==> config.mk <==
export PLATFORM = ihp-sg13g2
export DESIGN_NAME = game_tick_receiver
export DESIGN_NICKNAME = d
export VERILOG_FILES = /design/src/rtl/game_tick_pkg.sv /design/src/rtl/bit_synchronizer.sv /design/src/rtl/game_tick_receiver.sv
export SDC_FILE = /design/constraint.sdc
export NUM_CORES = 1
export LEC_CHECK = 0
export ABC_AREA = 1
export ABC_CLOCK_PERIOD_IN_PS = 1370
export BUFFER_PORTS_ARGS = -buffer_cell sg13g2_buf_4
export CAP_MARGIN = 20
export CORE_UTILIZATION = 35
export CTS_BUF_LIST = sg13g2_buf_8
export DETAILED_ROUTE_END_ITERATION = 7
export RECOVER_POWER = 50
export SLEW_MARGIN = 20
export SYNTH_ARGS = -nofsm -noshare
export SYNTH_HDL_FRONTEND = slang
export SYNTH_HIERARCHICAL = 1
export SYNTH_SLANG_ARGS = --single-unit
==> constraint.sdc <==
create_clock -name clk_in -period 1.37 [get_ports clk_in]
set_input_delay 0.137 -clock clk_in [delete_from_list [all_inputs] [get_ports clk_in]]
set_output_delay 0.137 -clock clk_in [all_outputs]
set_load 0.005 [all_outputs]
==> src/rtl/game_tick_pkg.sv <==
// Shared state encoding and constants for the game tick receiver.
// The optional overrun counter is enabled with macro TICK_OVERRUN_CNT_EN.
package game_tick_pkg;

    typedef enum logic [1:0] {
        ST_IDLE  = 2'd0,
        ST_RUN   = 2'd1,
        ST_FAULT = 2'd2
    } tick_state_e;

    localparam int OVERRUN_W = 8;
    localparam logic [OVERRUN_W-1:0] OVERRUN_MAX = '1;

endpackage

==> src/rtl/bit_synchronizer.sv <==
// Multi-flop synchronizer for a single asynchronous bit; all stages clear on reset.
module bit_synchronizer #(
    parameter int STAGES = 2
) (
    input  logic clk,
    input  logic rst_n,
    input  logic d,
    output logic q
);

    logic [STAGES-1:0] sync_q;
    logic [STAGES-1:0] sync_d;

    always_comb begin
        sync_d = {sync_q[STAGES-2:0], d};
    end

    always_ff @(posedge clk or negedge rst_n) begin
        if (!rst_n) begin
            sync_q <= '0;
        end else begin
            sync_q <= sync_d;
        end
    end

    assign q = sync_q[STAGES-1];

endmodule

==> src/rtl/game_tick_receiver.sv <==
// Turns rising edges of an asynchronous game clock into valid/ready game steps with a watchdog.
// Macro TICK_OVERRUN_CNT_EN compiles in the saturating lost-tick counter.
module game_tick_receiver
    import game_tick_pkg::*;
#(
    parameter int SYNC_STAGES    = 2,
    parameter int TIMEOUT_CYCLES = 300000,
    parameter int FRAME_W        = 16
) (
    input  logic                 clk_in,
    input  logic                 reset_n,
    input  logic                 game_clk,
    input  logic                 enable,
    output logic                 tick_valid,
    input  logic                 tick_ready,
    output logic [FRAME_W-1:0]   frame_cnt,
    output logic [OVERRUN_W-1:0] overrun_cnt,
    output logic                 fault,
    input  logic                 clear_fault,
    output logic [1:0]           state_dbg
);

    localparam int WD_W = $clog2(TIMEOUT_CYCLES + 1);
    localparam logic [WD_W-1:0] WD_LAST = WD_W'(TIMEOUT_CYCLES - 1);

    // Handshake: tick_valid stays high until a cycle with tick_valid & tick_ready; the step is taken on that edge.
    logic               sync_out;
    logic               hist_q, hist_d;
    logic               rise;
    tick_state_e        state_q, state_d;
    logic [WD_W-1:0]    wd_q, wd_d;
    logic               tick_valid_q, tick_valid_d;
    logic [FRAME_W-1:0] frame_q, frame_d;
    logic               handshake;
    logic               accept_en;

    bit_synchronizer #(.STAGES(SYNC_STAGES)) u_sync (
        .clk   (clk_in),
        .rst_n (reset_n),
        .d     (game_clk),
        .q     (sync_out)
    );

    always_comb begin
        hist_d = sync_out;
        rise   = sync_out & ~hist_q;
    end

    always_ff @(posedge clk_in or negedge reset_n) begin
        if (!reset_n) begin
            state_q      <= ST_IDLE;
            hist_q       <= 1'b0;
            wd_q         <= '0;
            tick_valid_q <= 1'b0;
            frame_q      <= '0;
        end else begin
            state_q      <= state_d;
            hist_q       <= hist_d;
            wd_q         <= wd_d;
            tick_valid_q <= tick_valid_d;
            frame_q      <= frame_d;
        end
    end

    // An edge always restarts the watchdog, even on the cycle it would have expired.
    always_comb begin
        state_d = state_q;
        wd_d    = wd_q;
        unique case (state_q)
            ST_IDLE: begin
                wd_d = '0;
                if (enable) state_d = ST_RUN;
            end
            ST_RUN: begin
                if (!enable) begin
                    state_d = ST_IDLE;
                    wd_d    = '0;
                end else if (rise) begin
                    wd_d = '0;
                end else if (wd_q == WD_LAST) begin
                    state_d = ST_FAULT;
                    wd_d    = '0;
                end else begin
                    wd_d = wd_q + 1'b1;
                end
            end
            ST_FAULT: begin
                wd_d = '0;
                if (clear_fault) state_d = enable ? ST_RUN : ST_IDLE;
            end
            default: begin
                state_d = ST_IDLE;
                wd_d    = '0;
            end
        endcase
    end

    // Edges count only while staying in RUN; leaving RUN drops any pending step.
    always_comb begin
        accept_en    = (state_q == ST_RUN) && (state_d == ST_RUN);
        handshake    = tick_valid_q & tick_ready;
        tick_valid_d = tick_valid_q & ~handshake;
        frame_d      = frame_q;
        if (!accept_en) begin
            tick_valid_d = 1'b0;
        end else if (rise) begin
            tick_valid_d = 1'b1;
            if (!tick_valid_q || handshake) frame_d = frame_q + 1'b1;
        end
    end

    assign tick_valid = tick_valid_q;
    assign frame_cnt  = frame_q;
    assign fault      = (state_q == ST_FAULT);
    assign state_dbg  = state_q;

`ifdef TICK_OVERRUN_CNT_EN
    logic [OVERRUN_W-1:0] overrun_q, overrun_d;
    logic                 lost_tick;

    always_comb begin
        lost_tick = accept_en & rise & tick_valid_q & ~handshake;
        overrun_d = overrun_q;
        if (lost_tick && (overrun_q != OVERRUN_MAX)) overrun_d = overrun_q + 1'b1;
    end

    always_ff @(posedge clk_in or negedge reset_n) begin
        if (!reset_n) begin
            overrun_q <= '0;
        end else begin
            overrun_q <= overrun_d;
        end
    end

    assign overrun_cnt = overrun_q;
`else
    assign overrun_cnt = '0;
`endif

endmodule

==> results.txt, run 1 <==
The destination of the worst hold path is state_dbg[1]$_DFF_PN0_. The count of different cell masters after synthesis is 23. After routing the design area is 4200 um^2.

The final count of hold timing violations is 0. The post-layout total power is 2.71 mW. The vertical die dimension is 133 um. Pin placement for this block handled 34 I/O pins. The worst pin sits at a relative slew slack of 0.912. The sum of net half-perimeters after detailed placement is 4.06 mm. The floorplan row count came out at 25.

STA classifies the critical path startpoint as a register. Of the total power, the clock network draws 0.304. Clock-pin slew was measured on the worst setup and hold paths at 0.03 ns. The routed length on Metal3 is 2.22 mm. Entering global routing, the biggest net connects 9 pins.

In this run the critical register-to-register path is launched from state_dbg[1]$_DFF_PN0_. Of the total power, registers draw 0.627. The cell type with the highest aggregate area in the netlist is dfrbpq_1. The net count of the finished layout came out at 264. The number of antenna violations at the first check in global routing came out at 0. The endpoint identified for the worst register-to-register timing path is frame_cnt[13]$_DFFE_PN0P_. The die area is 17,700 um^2. The floorplan step set the die width to 133 um. The register-to-register setup slack came out at 0.04 ns. The fraction of power consumed by combinational cells is 0.069.

The flow ran to the end, and the final reports show no timing, DRC or antenna violations. The post-synthesis sequential element count came out at 41. The highest layer touched by signal routing is Metal4. The total overflow left after global routing is 0. The share of synthesized area in the top cell type comes to 0.598. Counting instances in the post-synthesis netlist gives the leading cell types as 41 x dfrbpq_1, 27 x nor2_1, 24 x inv_1. The worst slack at placement came out at 0.0111 ns. In this run the most critical hold path is launched from clear_fault. The internal power of the cells totals 2.28 mW. The worst setup path is of the reg2reg kind. The post-route setup TNS came out at 0 ns. Along the worst path, the maximum fanout reaches 3. The number of warning messages in the yosys log is 4. The number of clock buffers inserted by TritonCTS came out at 9.

In this run the cell area of the synthesized design comes to 3360 um^2. The share of layout cells above drive strength 1 is 0.213. Data on the critical path arrives at its endpoint at 1.39 ns. On the final layout, the worst clock skew is 0.00265 ns. The clock latency on the worst-skew pair is 0.17 ns. The first-pass detailed-route iteration total is 4. The reported net switching power is 433 uW. The count of final setup violators came out at 0. The total wire length is 5.41 mm. In this run the cell area measured after placement is 3860 um^2. The worst reg-to-reg path cell count came out at 10. The leakage component of the power is 332 nW.

The max-fanout violation count was 0. The final worst-path setup slack is 0.0374 ns. The sequential-to-total area share from yosys stat came out at 0.598. The post-layout utilization of the core came out at 0.456.

The count of hold-fix buffers inserted at cts is 0. The number of cells traversed by the worst hold path came out at 3. The vias per cell came out at 5.30.

Setup repair after global routing could not meet its margin everywhere. The switching fraction of total power is 0.159. Across every metal layer, demand over resource in global routing totals 0.0437.

The number of antenna diodes is 0. The per-instance average area after synthesis came out at 17.1 um^2. The average wire per standard cell came out at 20.6 um. The tap cell count came out at 0. The first-iteration detailed-routing DRC count is 75.

The number of sinks handled by clock tree synthesis came out at 41. The number of vias after detailed routing is 1,395. Routability-driven placement finished with a final weighted congestion of 0.473. The type of the tightest min-delay check is in2reg. The initial standard-cell utilization of the core came out at 0.365. The number of H-tree branching levels came out at 3. The slew at the pin closest to its max-slew limit came out at 0.222 ns. IR analysis of the VDD net gives a maximum drop of 6.20 mV. For this run, the leading register cell type out of synthesis is dfrbpq_1. The buffer type at the clock tree root is buf_8. Dividing total power by cell area gives a power density of 647 nW/um^2. The area growth from synthesis to layout is 25.0%.

The TritonCTS clock tree is done. Hold timing on the final database bottoms out at a slack of 0.175 ns. The global-route wire length before repair came out at 8.32 mm.

The category of the worst setup path capture point is a register. Max-cap violations in this run came to 0. The via count of the first global-routing pass is 1,443.

The detailed-routing wirelength on Metal2 is 3.13 mm. The cell count after placement came out at 239. The final cell count without fillers came out at 263. The detailed-routed wire length on Metal4 came out at 64 um.

The count of buffers from port buffering is 25. The number of nets with antenna violations after detailed routing is 0. The smallest clock period supported by the final layout is computed as 1.33 ns.

In the routed design, unresolved DRC markers number 0. The maximum operating frequency is 750 MHz. The number of max-slew violations in the final report is 0.

The core footprint came out at 9210 um^2. In the post-synthesis netlist, the biggest area contributors are dfrbpq_1 60%, nor2_1 5.8%, nor3_1 5.4%. In this run the deepest clock path goes through 2 buffers.

Dividing the final minimum period by the clock period gives 0.973. The number of cells produced by synthesis is 196. Data on the critical path is required at its endpoint by 1.42 ns. The most common cell in the synthesized netlist is dfrbpq_1.
==> flip-flops by register name (all words and copies together) (netlist names) <==
register,count
u_sync/sync_q,2
hist_q,1
wd_q,19
state_dbg,2
tick_valid,1
frame_cnt,16
==> what timing repair did <==
item | CTS | global route
setup buffers | 0 | 8
endpoints found under the setup margin | 0 | 11
gates resized for setup | 0 | 12
==> routing by layer <==
layer | track usage | vias to the layer above
Metal5 | 0 | -
Metal4 | 0 | 0
Metal3 | 0.0664 | 15
Metal2 | 0.115 | 593
Metal1 | - | 787
==> critical path, stage by stage, from the launching register on <==
cell	delay (ns)
dfrbpq_2	0.19
inv_4	0.03
nand3_1	0.12
inv_2	0.05
nand3_1	0.11
nor3_2	0.13
and2_2	0.14
nand3_1	0.12
nor3_2	0.16
nand2_2	0.08
xnor2_1	0.09
==> power by group through the flow <==
stage               clock network, mW  registers, mW  logic (mW)
detailed placement                  0           1.71       0.191
global placement                    0           1.71       0.187
CTS                             0.840           1.70       0.192
global route                    0.889           1.71       0.210
floorplan                           0           1.73      0.0543
finish                          0.824           1.70       0.189
==> logic make-up after synthesis <==
logic type / synth area share
other: 0.00216
xor gates and xnor gates: 0.0432
buffers and inverters: 0.0692
and+or+nand+nor: 0.263
DFF: 0.598
AOI/OAI and AO/OA: 0.0243
==> how the worst max path moves through the flow <==
| stage | start | end | slack (ns) | cells past startpoint |
|---|---|---|---|---|
| after floorplan | state_dbg[1]$_DFF_PN0_ | frame_cnt[13]$_DFFE_PN0P_ | 0.02 | 10 |
| after global placement | wd_q[2]$_DFF_PN0_ | wd_q[18]$_DFF_PN0_ | 0.07 | 9 |
| after detailed placement | state_dbg[0]$_DFF_PN0_ | frame_cnt[13]$_DFFE_PN0P_ | 0.01 | 9 |
| after CTS | state_dbg[0]$_DFF_PN0_ | frame_cnt[13]$_DFFE_PN0P_ | 0.00007 | 9 |
| after global routing | wd_q[1]$_DFF_PN0_ | wd_q[18]$_DFF_PN0_ | -0.08 | 9 |
| final | state_dbg[1]$_DFF_PN0_ | frame_cnt[13]$_DFFE_PN0P_ | 0.04 | 10 |
==> cell usage in the layout, fill, tap and decap left out, types with 6 or more instances in the layout <==
cell and n:
tielo 8, nor3_2 7, nor2b_1 8, dfrbpq_1 36, buf_1 26, nor3_1 18
xnor2_1 9, nand2_1 14, buf_8 9, nand3_1 9, inv_1 31, nand4_1 6
buf_4 23, nor2_1 26
==> area by class of cell <==
cell class                      instances  area, um^2
Fill cell                             562        5010
Inverter                               27         167
Sequential cell                        41        2020
Clock buffer                            9         212
Tie cell                                8        58.1
Multi-Input combinational cell        118        1130
Clock inverter                          7        38.1
Timing Repair Buffer                   53         570
No activity file was read; power rests on OpenSTA's default activity.
==> run 2, diff against run 1 <==
--- a/config.mk
+++ b/config.mk
@@ -5,7 +5,7 @@
 export SDC_FILE = /design/constraint.sdc
 export NUM_CORES = 1
 export LEC_CHECK = 0
-export ABC_AREA = 1
+export ABC_AREA = 0
 export ABC_CLOCK_PERIOD_IN_PS = 1370
 export BUFFER_PORTS_ARGS = -buffer_cell sg13g2_buf_4
 export CAP_MARGIN = 20
==> results.txt, run 2 <==
The core footprint came out at 9250 um^2 (was 9210 um^2). The residual DRC count is 0 (unchanged). The global-route wire length before repair is 8.42 mm (was 8.32 mm). The number of nets with antenna violations after detailed routing came to 0 (unchanged). The startpoint-to-endpoint class of the critical path is reg2reg (unchanged). The count of filler cells inserted in the layout is 556 (was 562).

The cell type with the highest aggregate area in the netlist is dfrbpq_1 (unchanged). The count of final setup violators came out at 0 (unchanged). The relative slew slack came out at 0.882 (was 0.912). The first-pass detailed-route iteration total is 4 (unchanged). The sequential-to-total area share from yosys stat came out at 0.595 (was 0.598). The flip-flop cell with the highest count after synthesis is dfrbpq_1 (unchanged).

The die area is 17,800 um^2 (was 17,700 um^2). The detailed-routing wirelength on Metal2 is 2.70 mm (was 3.13 mm). The worst IR drop on VDD came out at 10.8 mV (was 6.20 mV). The setup clock skew after layout came out at 0.00238 ns (was 0.00265 ns). The number of top-level design ports came to 34 (unchanged). The category of the worst setup path capture point is a register (unchanged). The TritonCTS clock tree is done (unchanged).

The post-synthesis sequential element count came to 41 (unchanged). The area occupied by multi-input gates is 1280 um^2 (was 1130 um^2). The average wire per standard cell is 21.9 um (was 20.6 um). Run status: finished clean (unchanged). The flip-flop count of the largest register after layout came to 19 (unchanged). The number of H-tree branching levels is 3 (unchanged). The library cell with the highest instance count after synthesis is dfrbpq_1 (unchanged). The number of max-slew violations in the final report was 0 (unchanged). Leading post-synthesis cells by cell area: dfrbpq_1 59%, xnor2_1 7.3%, xor2_1 7.3% (was dfrbpq_1 60%, nor2_1 5.8%, nor3_1 5.4%). The clock-pin slew reported for the worst setup and hold paths after clock tree synthesis was 0.03 ns (about the same). The pin count of the biggest net entering global routing was 9 (unchanged). The worst slack at placement is 0.0969 ns (was 0.0111 ns). The final worst-path setup slack is 0.146 ns (was 0.0374 ns). The time the worst path needs with I/O delays and setup is 1.22 ns (was 1.33 ns).

The number of cells produced by synthesis is 173 (was 196). The clock latency on the worst-skew pair was 0.17 ns (about the same). The commonest non-fill, non-tap cell in the layout is dfrbpq_1 (unchanged). The per-instance average area after synthesis came out at 19.5 um^2 (was 17.1 um^2). The first-iteration detailed-routing DRC count is 37 (was 75). The post-layout instance area is 4110 um^2 (was 4200 um^2). The total cell area at the placement stage is 3860 um^2 (about the same). The required time at the endpoint of the critical path was 1.42 ns (about the same). The total routing usage reported by global routing came out at 0.0436 (was 0.0437). The buffer type at the clock tree root is buf_8 (unchanged). The leakage component of the power came out at 341 nW (was 332 nW). The count of hold-fix buffers inserted at cts came out at 0 (unchanged). Highest-count cells in the layout ignoring fill and taps: 41 x dfrbpq_1, 19 x buf_1, 18 x nor2_1 (was 36 x dfrbpq_1, 31 x inv_1, 26 x nor2_1, 26 x buf_1, 23 x buf_4). The ratio of final minimum period to clock period came out at 0.893 (was 0.973). The die width came to 133 um (about the same).

Setup repair after global routing missed its margin: no (was yes). The type of the tightest min-delay check is in2reg (unchanged). The slew at the pin closest to its max-slew limit was 0.296 ns (was 0.222 ns). The startpoint type of the worst setup path is a register (unchanged). The post-route setup TNS came out at 0 ns (unchanged).

The number of cells traversed by the worst hold path is 2 (was 3). The sum of overflow across all layers after global routing is 0 (unchanged). The floorplan row count was 25 (unchanged). The initial standard-cell utilization of the core is 0.365 (about the same). The max-fanout violation count came out at 0 (unchanged). The sum of net half-perimeters after detailed placement came out at 3.86 mm (was 4.06 mm). The share of the synthesized area in the top cell type is 0.595 (was 0.598).

The post-synth design cell area was 3380 um^2 (was 3360 um^2). The areal power density over the cells came out at 652 nW/um^2 (was 647 nW/um^2). The number of maximum-capacitance violations is 0 (unchanged). The vertical die dimension came out at 133 um (about the same). The vias per cell was 5.51 (was 5.30). The final count of hold timing violations is 0 (unchanged). Ranking of synthesized cells by instance count: 41 x dfrbpq_1, 18 x nor2_1, 17 x xnor2_1, 17 x xor2_1, 15 x nand2_1 (was 41 x dfrbpq_1, 27 x nor2_1, 24 x inv_1). The detailed-routed wire length on Metal4 came out at 36 um (was 64 um). The maximum operating frequency was 817 MHz (was 750 MHz). The total wire length came to 5.03 mm (was 5.41 mm).

The tap cell count was 0 (unchanged). The number of clock buffers inserted by TritonCTS came out at 9 (unchanged). The via count of the first global-routing pass came out at 1,415 (was 1,443). The critical-path maximum fanout came out at 7 (was 3). The worst reg-to-reg path cell count is 5 (was 10). The number of antenna violations at the first check in global routing is 0 (unchanged).

The number of antenna diodes came out at 0 (unchanged). The routed length on Metal3 is 2.29 mm (was 2.22 mm). The count of different cell masters after synthesis is 25 (was 23). The number of sinks handled by clock tree synthesis is 41 (unchanged).

The net count of the finished layout is 231 (was 264). The share of layout cells above drive strength 1 is 0.130 (was 0.213). The area overhead of the layout relative to synthesis came out at 21.7% (was 25.0%).

The buffer levels on the longest clock path is 2 (unchanged). The arrival time of data at the critical path endpoint is 1.27 ns (was 1.39 ns). The top register by number of flip-flops is wd_q (unchanged). The register cell area after layout is 2010 um^2 (was 2020 um^2).

The weighted congestion reported at the end of routability-driven placement was 0.465 (was 0.473). The count of buffers from port buffering came to 25 (unchanged). The number of vias after detailed routing came out at 1,268 (was 1,395). The number of warning messages in the yosys log was 4 (unchanged).
-- run 2: changes by cell type in the layout (fill, tap and decap cells not counted), sizes merged, moves of 7 or more --
cell / previous run / this run
buf: 60 / 45
inv: 34 / 10
nor2: 27 / 20
nor2b: 10 / 2
nor3: 25 / 1
xnor2: 9 / 17
xor2: 1 / 17
-- run 2: path summary, 6_finish.rpt --
check / endpoint / start / slack (ns)
max: wd_q[17]$_DFF_PN0_ / wd_q[8]$_DFF_PN0_ / 0.15
min: state_dbg[0]$_DFF_PN0_ / enable / 0.14
max reg2reg: wd_q[17]$_DFF_PN0_ / wd_q[8]$_DFF_PN0_ / 0.15
min reg2reg: u_sync/sync_q[1]$_DFF_PN0_ / u_sync/sync_q[0]$_DFF_PN0_ / 0.19
max in group asynchronous: frame_cnt[0]$_DFFE_PN0P_ / reset_n / 0.66
min in group asynchronous: frame_cnt[2]$_DFFE_PN0P_ / reset_n / 0.25
-- run 2: power by group --
part           total (mW)  internal (mW)  switching (mW)
clock               0.810          0.497           0.312
combinational       0.136         0.0795          0.0569
sequential           1.73           1.69          0.0400
-- run 2: area by class of cell --
| cell class | count | share of cell area |
|---|---|---|
| clock buffers | 9 | 0.0516 |
| clock inverters | 7 | 0.00927 |
| tie cells | 8 | 0.0141 |
| flip-flops and latches | 41 | 0.489 |
| repair buffers | 44 | 0.120 |
| multi-input cells | 118 | 0.312 |
| inverters | 3 | 0.00397 |
-- run 2: stage by stage --
stage               total power [mW]  std cells   util  hold WS [ns]
global route                    2.79        230  0.444         0.128
global placement                1.89        214  0.417         0.184
finish                          2.68        230  0.444         0.139
detailed placement              1.89        214  0.417         0.184
CTS                             2.71        230  0.444        0.0435
floorplan                       1.78        180      -         0.169
-- run 2: critical path: stages, from the launching register on --
cell      delay, ns
dfrbpq_1       0.21
nand4_1        0.19
nor4_2         0.32
nand4_1        0.20
xor2_1         0.14
nor2_2         0.05
-- run 2: what timing repair did --
action	in CTS	in global routing
resized for setup	0	1
setup buffers	0	0
setup endpoints to repair	0	4
-- run 2: kinds of logic (layout without fill, tap and decap cells) --
| logic type | Yosys count | in the layout | share of synthesized area |
|---|---|---|---|
| and+or+nand+nor | 81 | 81 | 0.222 |
| DFF | 41 | 41 | 0.595 |
| xor gates and xnor gates | 34 | 34 | 0.146 |
| buffers and inverters | 13 | 63 | 0.0269 |
| AOI/OAI and AO/OA | 3 | 3 | 0.00806 |
| other | 1 | 8 | 0.00215 |
-- run 2: layer usage --
metal | track usage | part of all wire
Metal5 | 0 | 0
Metal4 | 0 | 0.0072
Metal3 | 0.0702 | 0.46
Metal2 | 0.109 | 0.54
==> run 3, diff against run 2 <==
--- a/config.mk
+++ b/config.mk
@@ -6,7 +6,7 @@
 export NUM_CORES = 1
 export LEC_CHECK = 0
 export ABC_AREA = 0
-export ABC_CLOCK_PERIOD_IN_PS = 1370
+export ABC_CLOCK_PERIOD_IN_PS = 1000
 export BUFFER_PORTS_ARGS = -buffer_cell sg13g2_buf_4
 export CAP_MARGIN = 20
 export CORE_UTILIZATION = 35
==> constraint.sdc (replaced) <==
create_clock -name clk_in -period 1 [get_ports clk_in]
set_input_delay 0.1 -clock clk_in [delete_from_list [all_inputs] [get_ports clk_in]]
set_output_delay 0.1 -clock clk_in [all_outputs]
set_load 0.005 [all_outputs]
==> results.txt, run 3 (synthesis results as in run 2) <==
The net count of the finished layout came out at 288 (was 231). The pin count of the biggest net entering global routing is 9 (unchanged). The number of cells traversed by the worst hold path is 2 (unchanged). The core footprint came out at 9250 um^2 (unchanged). The number of vias after detailed routing is 1,441 (was 1,268).

The vias per cell is 5.02 (was 5.51). The residual DRC count came out at 0 (unchanged). The total wire length is 5.66 mm (was 5.03 mm). The number of clock buffers inserted by TritonCTS is 9 (unchanged). The areal power density over the cells came out at 784 nW/um^2 (was 652 nW/um^2). The area overhead of the layout relative to synthesis is 40.9% (was 21.7%). The first-pass detailed-route iteration total is 4 (unchanged).

The final count of hold timing violations is 0 (unchanged). The number of nets with antenna violations after detailed routing is 0 (unchanged). The fraction of power consumed by combinational cells came to 0.074 (was 0.051). The first-iteration detailed-routing DRC count is 64 (was 37).

The top register by number of flip-flops is wd_q (unchanged). The switching fraction of total power came out at 0.155 (was 0.153). The number of antenna diodes was 0 (unchanged). The clock-pin slew reported for the worst setup and hold paths after clock tree synthesis came out at 0.03 ns (about the same). The arrival time of data at the critical path endpoint is 1.15 ns (was 1.27 ns). The type of the tightest min-delay check was in2reg (unchanged).

The total routing usage reported by global routing came out at 0.0462 (was 0.0436). The time the worst path needs with I/O delays and setup is 1.09 ns (was 1.22 ns). The startpoint-to-endpoint class of the critical path is reg2reg (unchanged). The max-fanout violation count was 0 (unchanged). The sum of overflow across all layers after global routing was 0 (unchanged). The floorplan row count came out at 25 (unchanged).

The global-route wire length before repair is 8.94 mm (was 8.42 mm). The commonest non-fill, non-tap cell in the layout was buf_1 (was dfrbpq_1). The destination of the worst hold path is state_dbg[0]$_DFF_PN0_ (unchanged).

The worst IR drop on VDD came out at 4.40 mV (was 10.8 mV). The start point of the worst min-delay path is enable (unchanged). The cell count after placement is 248 (was 214). The final worst-path setup slack is -0.0913 ns (was 0.146 ns).

The share of layout cells above drive strength 1 came to 0.282 (was 0.130). The number of antenna violations at the first check in global routing came out at 0 (unchanged). The area occupied by multi-input gates is 1360 um^2 (was 1280 um^2). The critical-path maximum fanout was 4 (was 7). Highest-count cells in the layout ignoring fill and taps: 58 x buf_1, 34 x dfrbpq_1, 24 x buf_4 (was 41 x dfrbpq_1, 19 x buf_1, 18 x nor2_1). The share of power burned in the clock network is 0.299 (was 0.302).

The average wire per standard cell came out at 19.7 um (was 21.9 um). The slew at the pin closest to its max-slew limit came to 0.217 ns (was 0.296 ns). The weighted congestion reported at the end of routability-driven placement came out at 0.485 (was 0.465). The worst reg-to-reg path cell count is 7 (was 5). The tap cell count came out at 0 (unchanged). The worst hold margin came to 0.0936 ns (was 0.139 ns). The via count of the first global-routing pass is 1,512 (was 1,415). The count of filler cells inserted in the layout came out at 518 (was 556). The ratio of final minimum period to clock period came out at 1.09 (was 0.893). The category of the worst setup path capture point was a register (unchanged). The required time at the endpoint of the critical path was 1.05 ns (was 1.42 ns). The number of sinks handled by clock tree synthesis came out at 41 (unchanged). The register-to-register setup slack came out at -0.09 ns (was 0.15 ns). The count of buffers from port buffering was 25 (unchanged). The TritonCTS clock tree is done (unchanged).

The die area is 17,800 um^2 (unchanged). The die width came out at 133 um (unchanged). The final cell count without fillers is 287 (was 230). The vertical die dimension was 133 um (unchanged).

The reported net switching power was 578 uW (was 409 uW). The buffer levels on the longest clock path is 2 (unchanged). The register cell area after layout is 2020 um^2 (was 2010 um^2).

The number of top-level design ports was 34 (unchanged). The initial standard-cell utilization of the core came to 0.365 (unchanged). The count of final setup violators came to 19 (was 0). The checks that failed: setup timing. The buffer type at the clock tree root was buf_8 (unchanged).

The leakage component of the power is 314 nW (was 341 nW). The sequential share of power is 0.628 (was 0.647). The cell internal power dissipation is 3.15 mW (was 2.27 mW). The number of H-tree branching levels came out at 3 (unchanged). The sum of net half-perimeters after detailed placement was 4.13 mm (was 3.86 mm). The end of the worst register-to-register path is wd_q[18]$_DFF_PN0_ (was wd_q[17]$_DFF_PN0_). The number of maximum-capacitance violations is 0 (unchanged). The number of max-slew violations in the final report is 0 (unchanged).

Setup repair after global routing missed its margin: yes (was no). The maximum operating frequency is 916 MHz (was 817 MHz). The startpoint of the worst-slack reg-to-reg timing path is wd_q[7]$_DFF_PN0_ (was wd_q[8]$_DFF_PN0_). Run status: complete, but fails checks (was finished clean). The startpoint type of the worst setup path is a register (unchanged).

The setup clock skew after layout was 0.00260 ns (was 0.00238 ns). The clock latency on the worst-skew pair came out at 0.17 ns (about the same). The relative slew slack came out at 0.914 (was 0.882). The flip-flop count of the largest register after layout came out at 19 (unchanged).
## run 3: cell types whose count changed in the layout (fill, tap and decap cells not counted), sizes merged
cell	delta
buf	+64
dlygate4sd2	-8
dlygate4sd3	+1
## run 3: how the worst max path moves through the flow
stage	start	endpoint	slack (ns)	cells after the start
after CTS	wd_q[6]$_DFF_PN0_	wd_q[15]$_DFF_PN0_	-0.08	8
after floorplan	wd_q[0]$_DFF_PN0_	wd_q[18]$_DFF_PN0_	-0.07	5
after detailed placement	wd_q[3]$_DFF_PN0_	wd_q[15]$_DFF_PN0_	-0.09	6
after global routing	wd_q[7]$_DFF_PN0_	wd_q[18]$_DFF_PN0_	-0.17	7
after global placement	wd_q[3]$_DFF_PN0_	wd_q[9]$_DFF_PN0_	-0.08	6
final	wd_q[7]$_DFF_PN0_	wd_q[18]$_DFF_PN0_	-0.09	7
## run 3: final cells by class
cell class,count,share of cell area
Clock buffer,9,0.0446
Clock inverter,7,0.00801
Inverter,3,0.00343
Multi-Input combinational cell,118,0.286
Sequential cell,41,0.425
Tie cell,8,0.0122
Timing Repair Buffer,101,0.221
## run 3: metrics by stage
stage / worst slack (ns) / total power [mW] / setup TNS [ns] / cell area [um^2] / utilization
2_1_floorplan: -0.0750 / 2.45 / -0.196 / 3450 / -
3_3_place_gp: -0.0819 / 2.62 / -0.856 / 4140 / 0.448
3_5_place_dp: -0.0924 / 2.62 / -0.977 / 4140 / 0.448
4_1_cts: -0.0762 / 3.75 / -0.562 / 4570 / 0.493
5_1_grt: -0.167 / 3.87 / -3.01 / 4760 / 0.514
6_report: -0.0913 / 3.73 / -0.851 / 4760 / 0.514
## run 3: what timing repair did
| item | CTS | global route |
|---|---|---|
| resized for setup | 12 | 23 |
| endpoints found under the hold margin | 0 | 1 |
| hold buffers | 0 | 1 |
| setup buffers | 14 | 9 |
| pin swaps | 15 | 17 |
| endpoints found under the setup margin | 20 | 34 |
## run 3: power groups by stage
stage	clock network [mW]	registers [mW]	logic [mW]
2_1_floorplan	0	2.39	0.0610
3_3_place_gp	0	2.36	0.257
3_5_place_dp	0	2.36	0.257
4_1_cts	1.15	2.34	0.263
5_1_grt	1.22	2.35	0.304
6_report	1.11	2.34	0.276
## run 3: routing by layer
layer / global-route usage / vias up / wire (um)
Metal5: 0 / - / 0
Metal4: 0 / 0 / 12
Metal3: 0.0742 / 4 / 2360
Metal2: 0.115 / 611 / 3280
Metal1: - / 826 / -
## run 3: worst max-delay path, cell delays in order, from the launching register on
cell and delay (ns):
dfrbpq_1 0.19, nand4_1 0.11, buf_2 0.11, nor4_2 0.15
buf_2 0.14, nand4_1 0.11, xor2_1 0.13, nor2_2 0.05
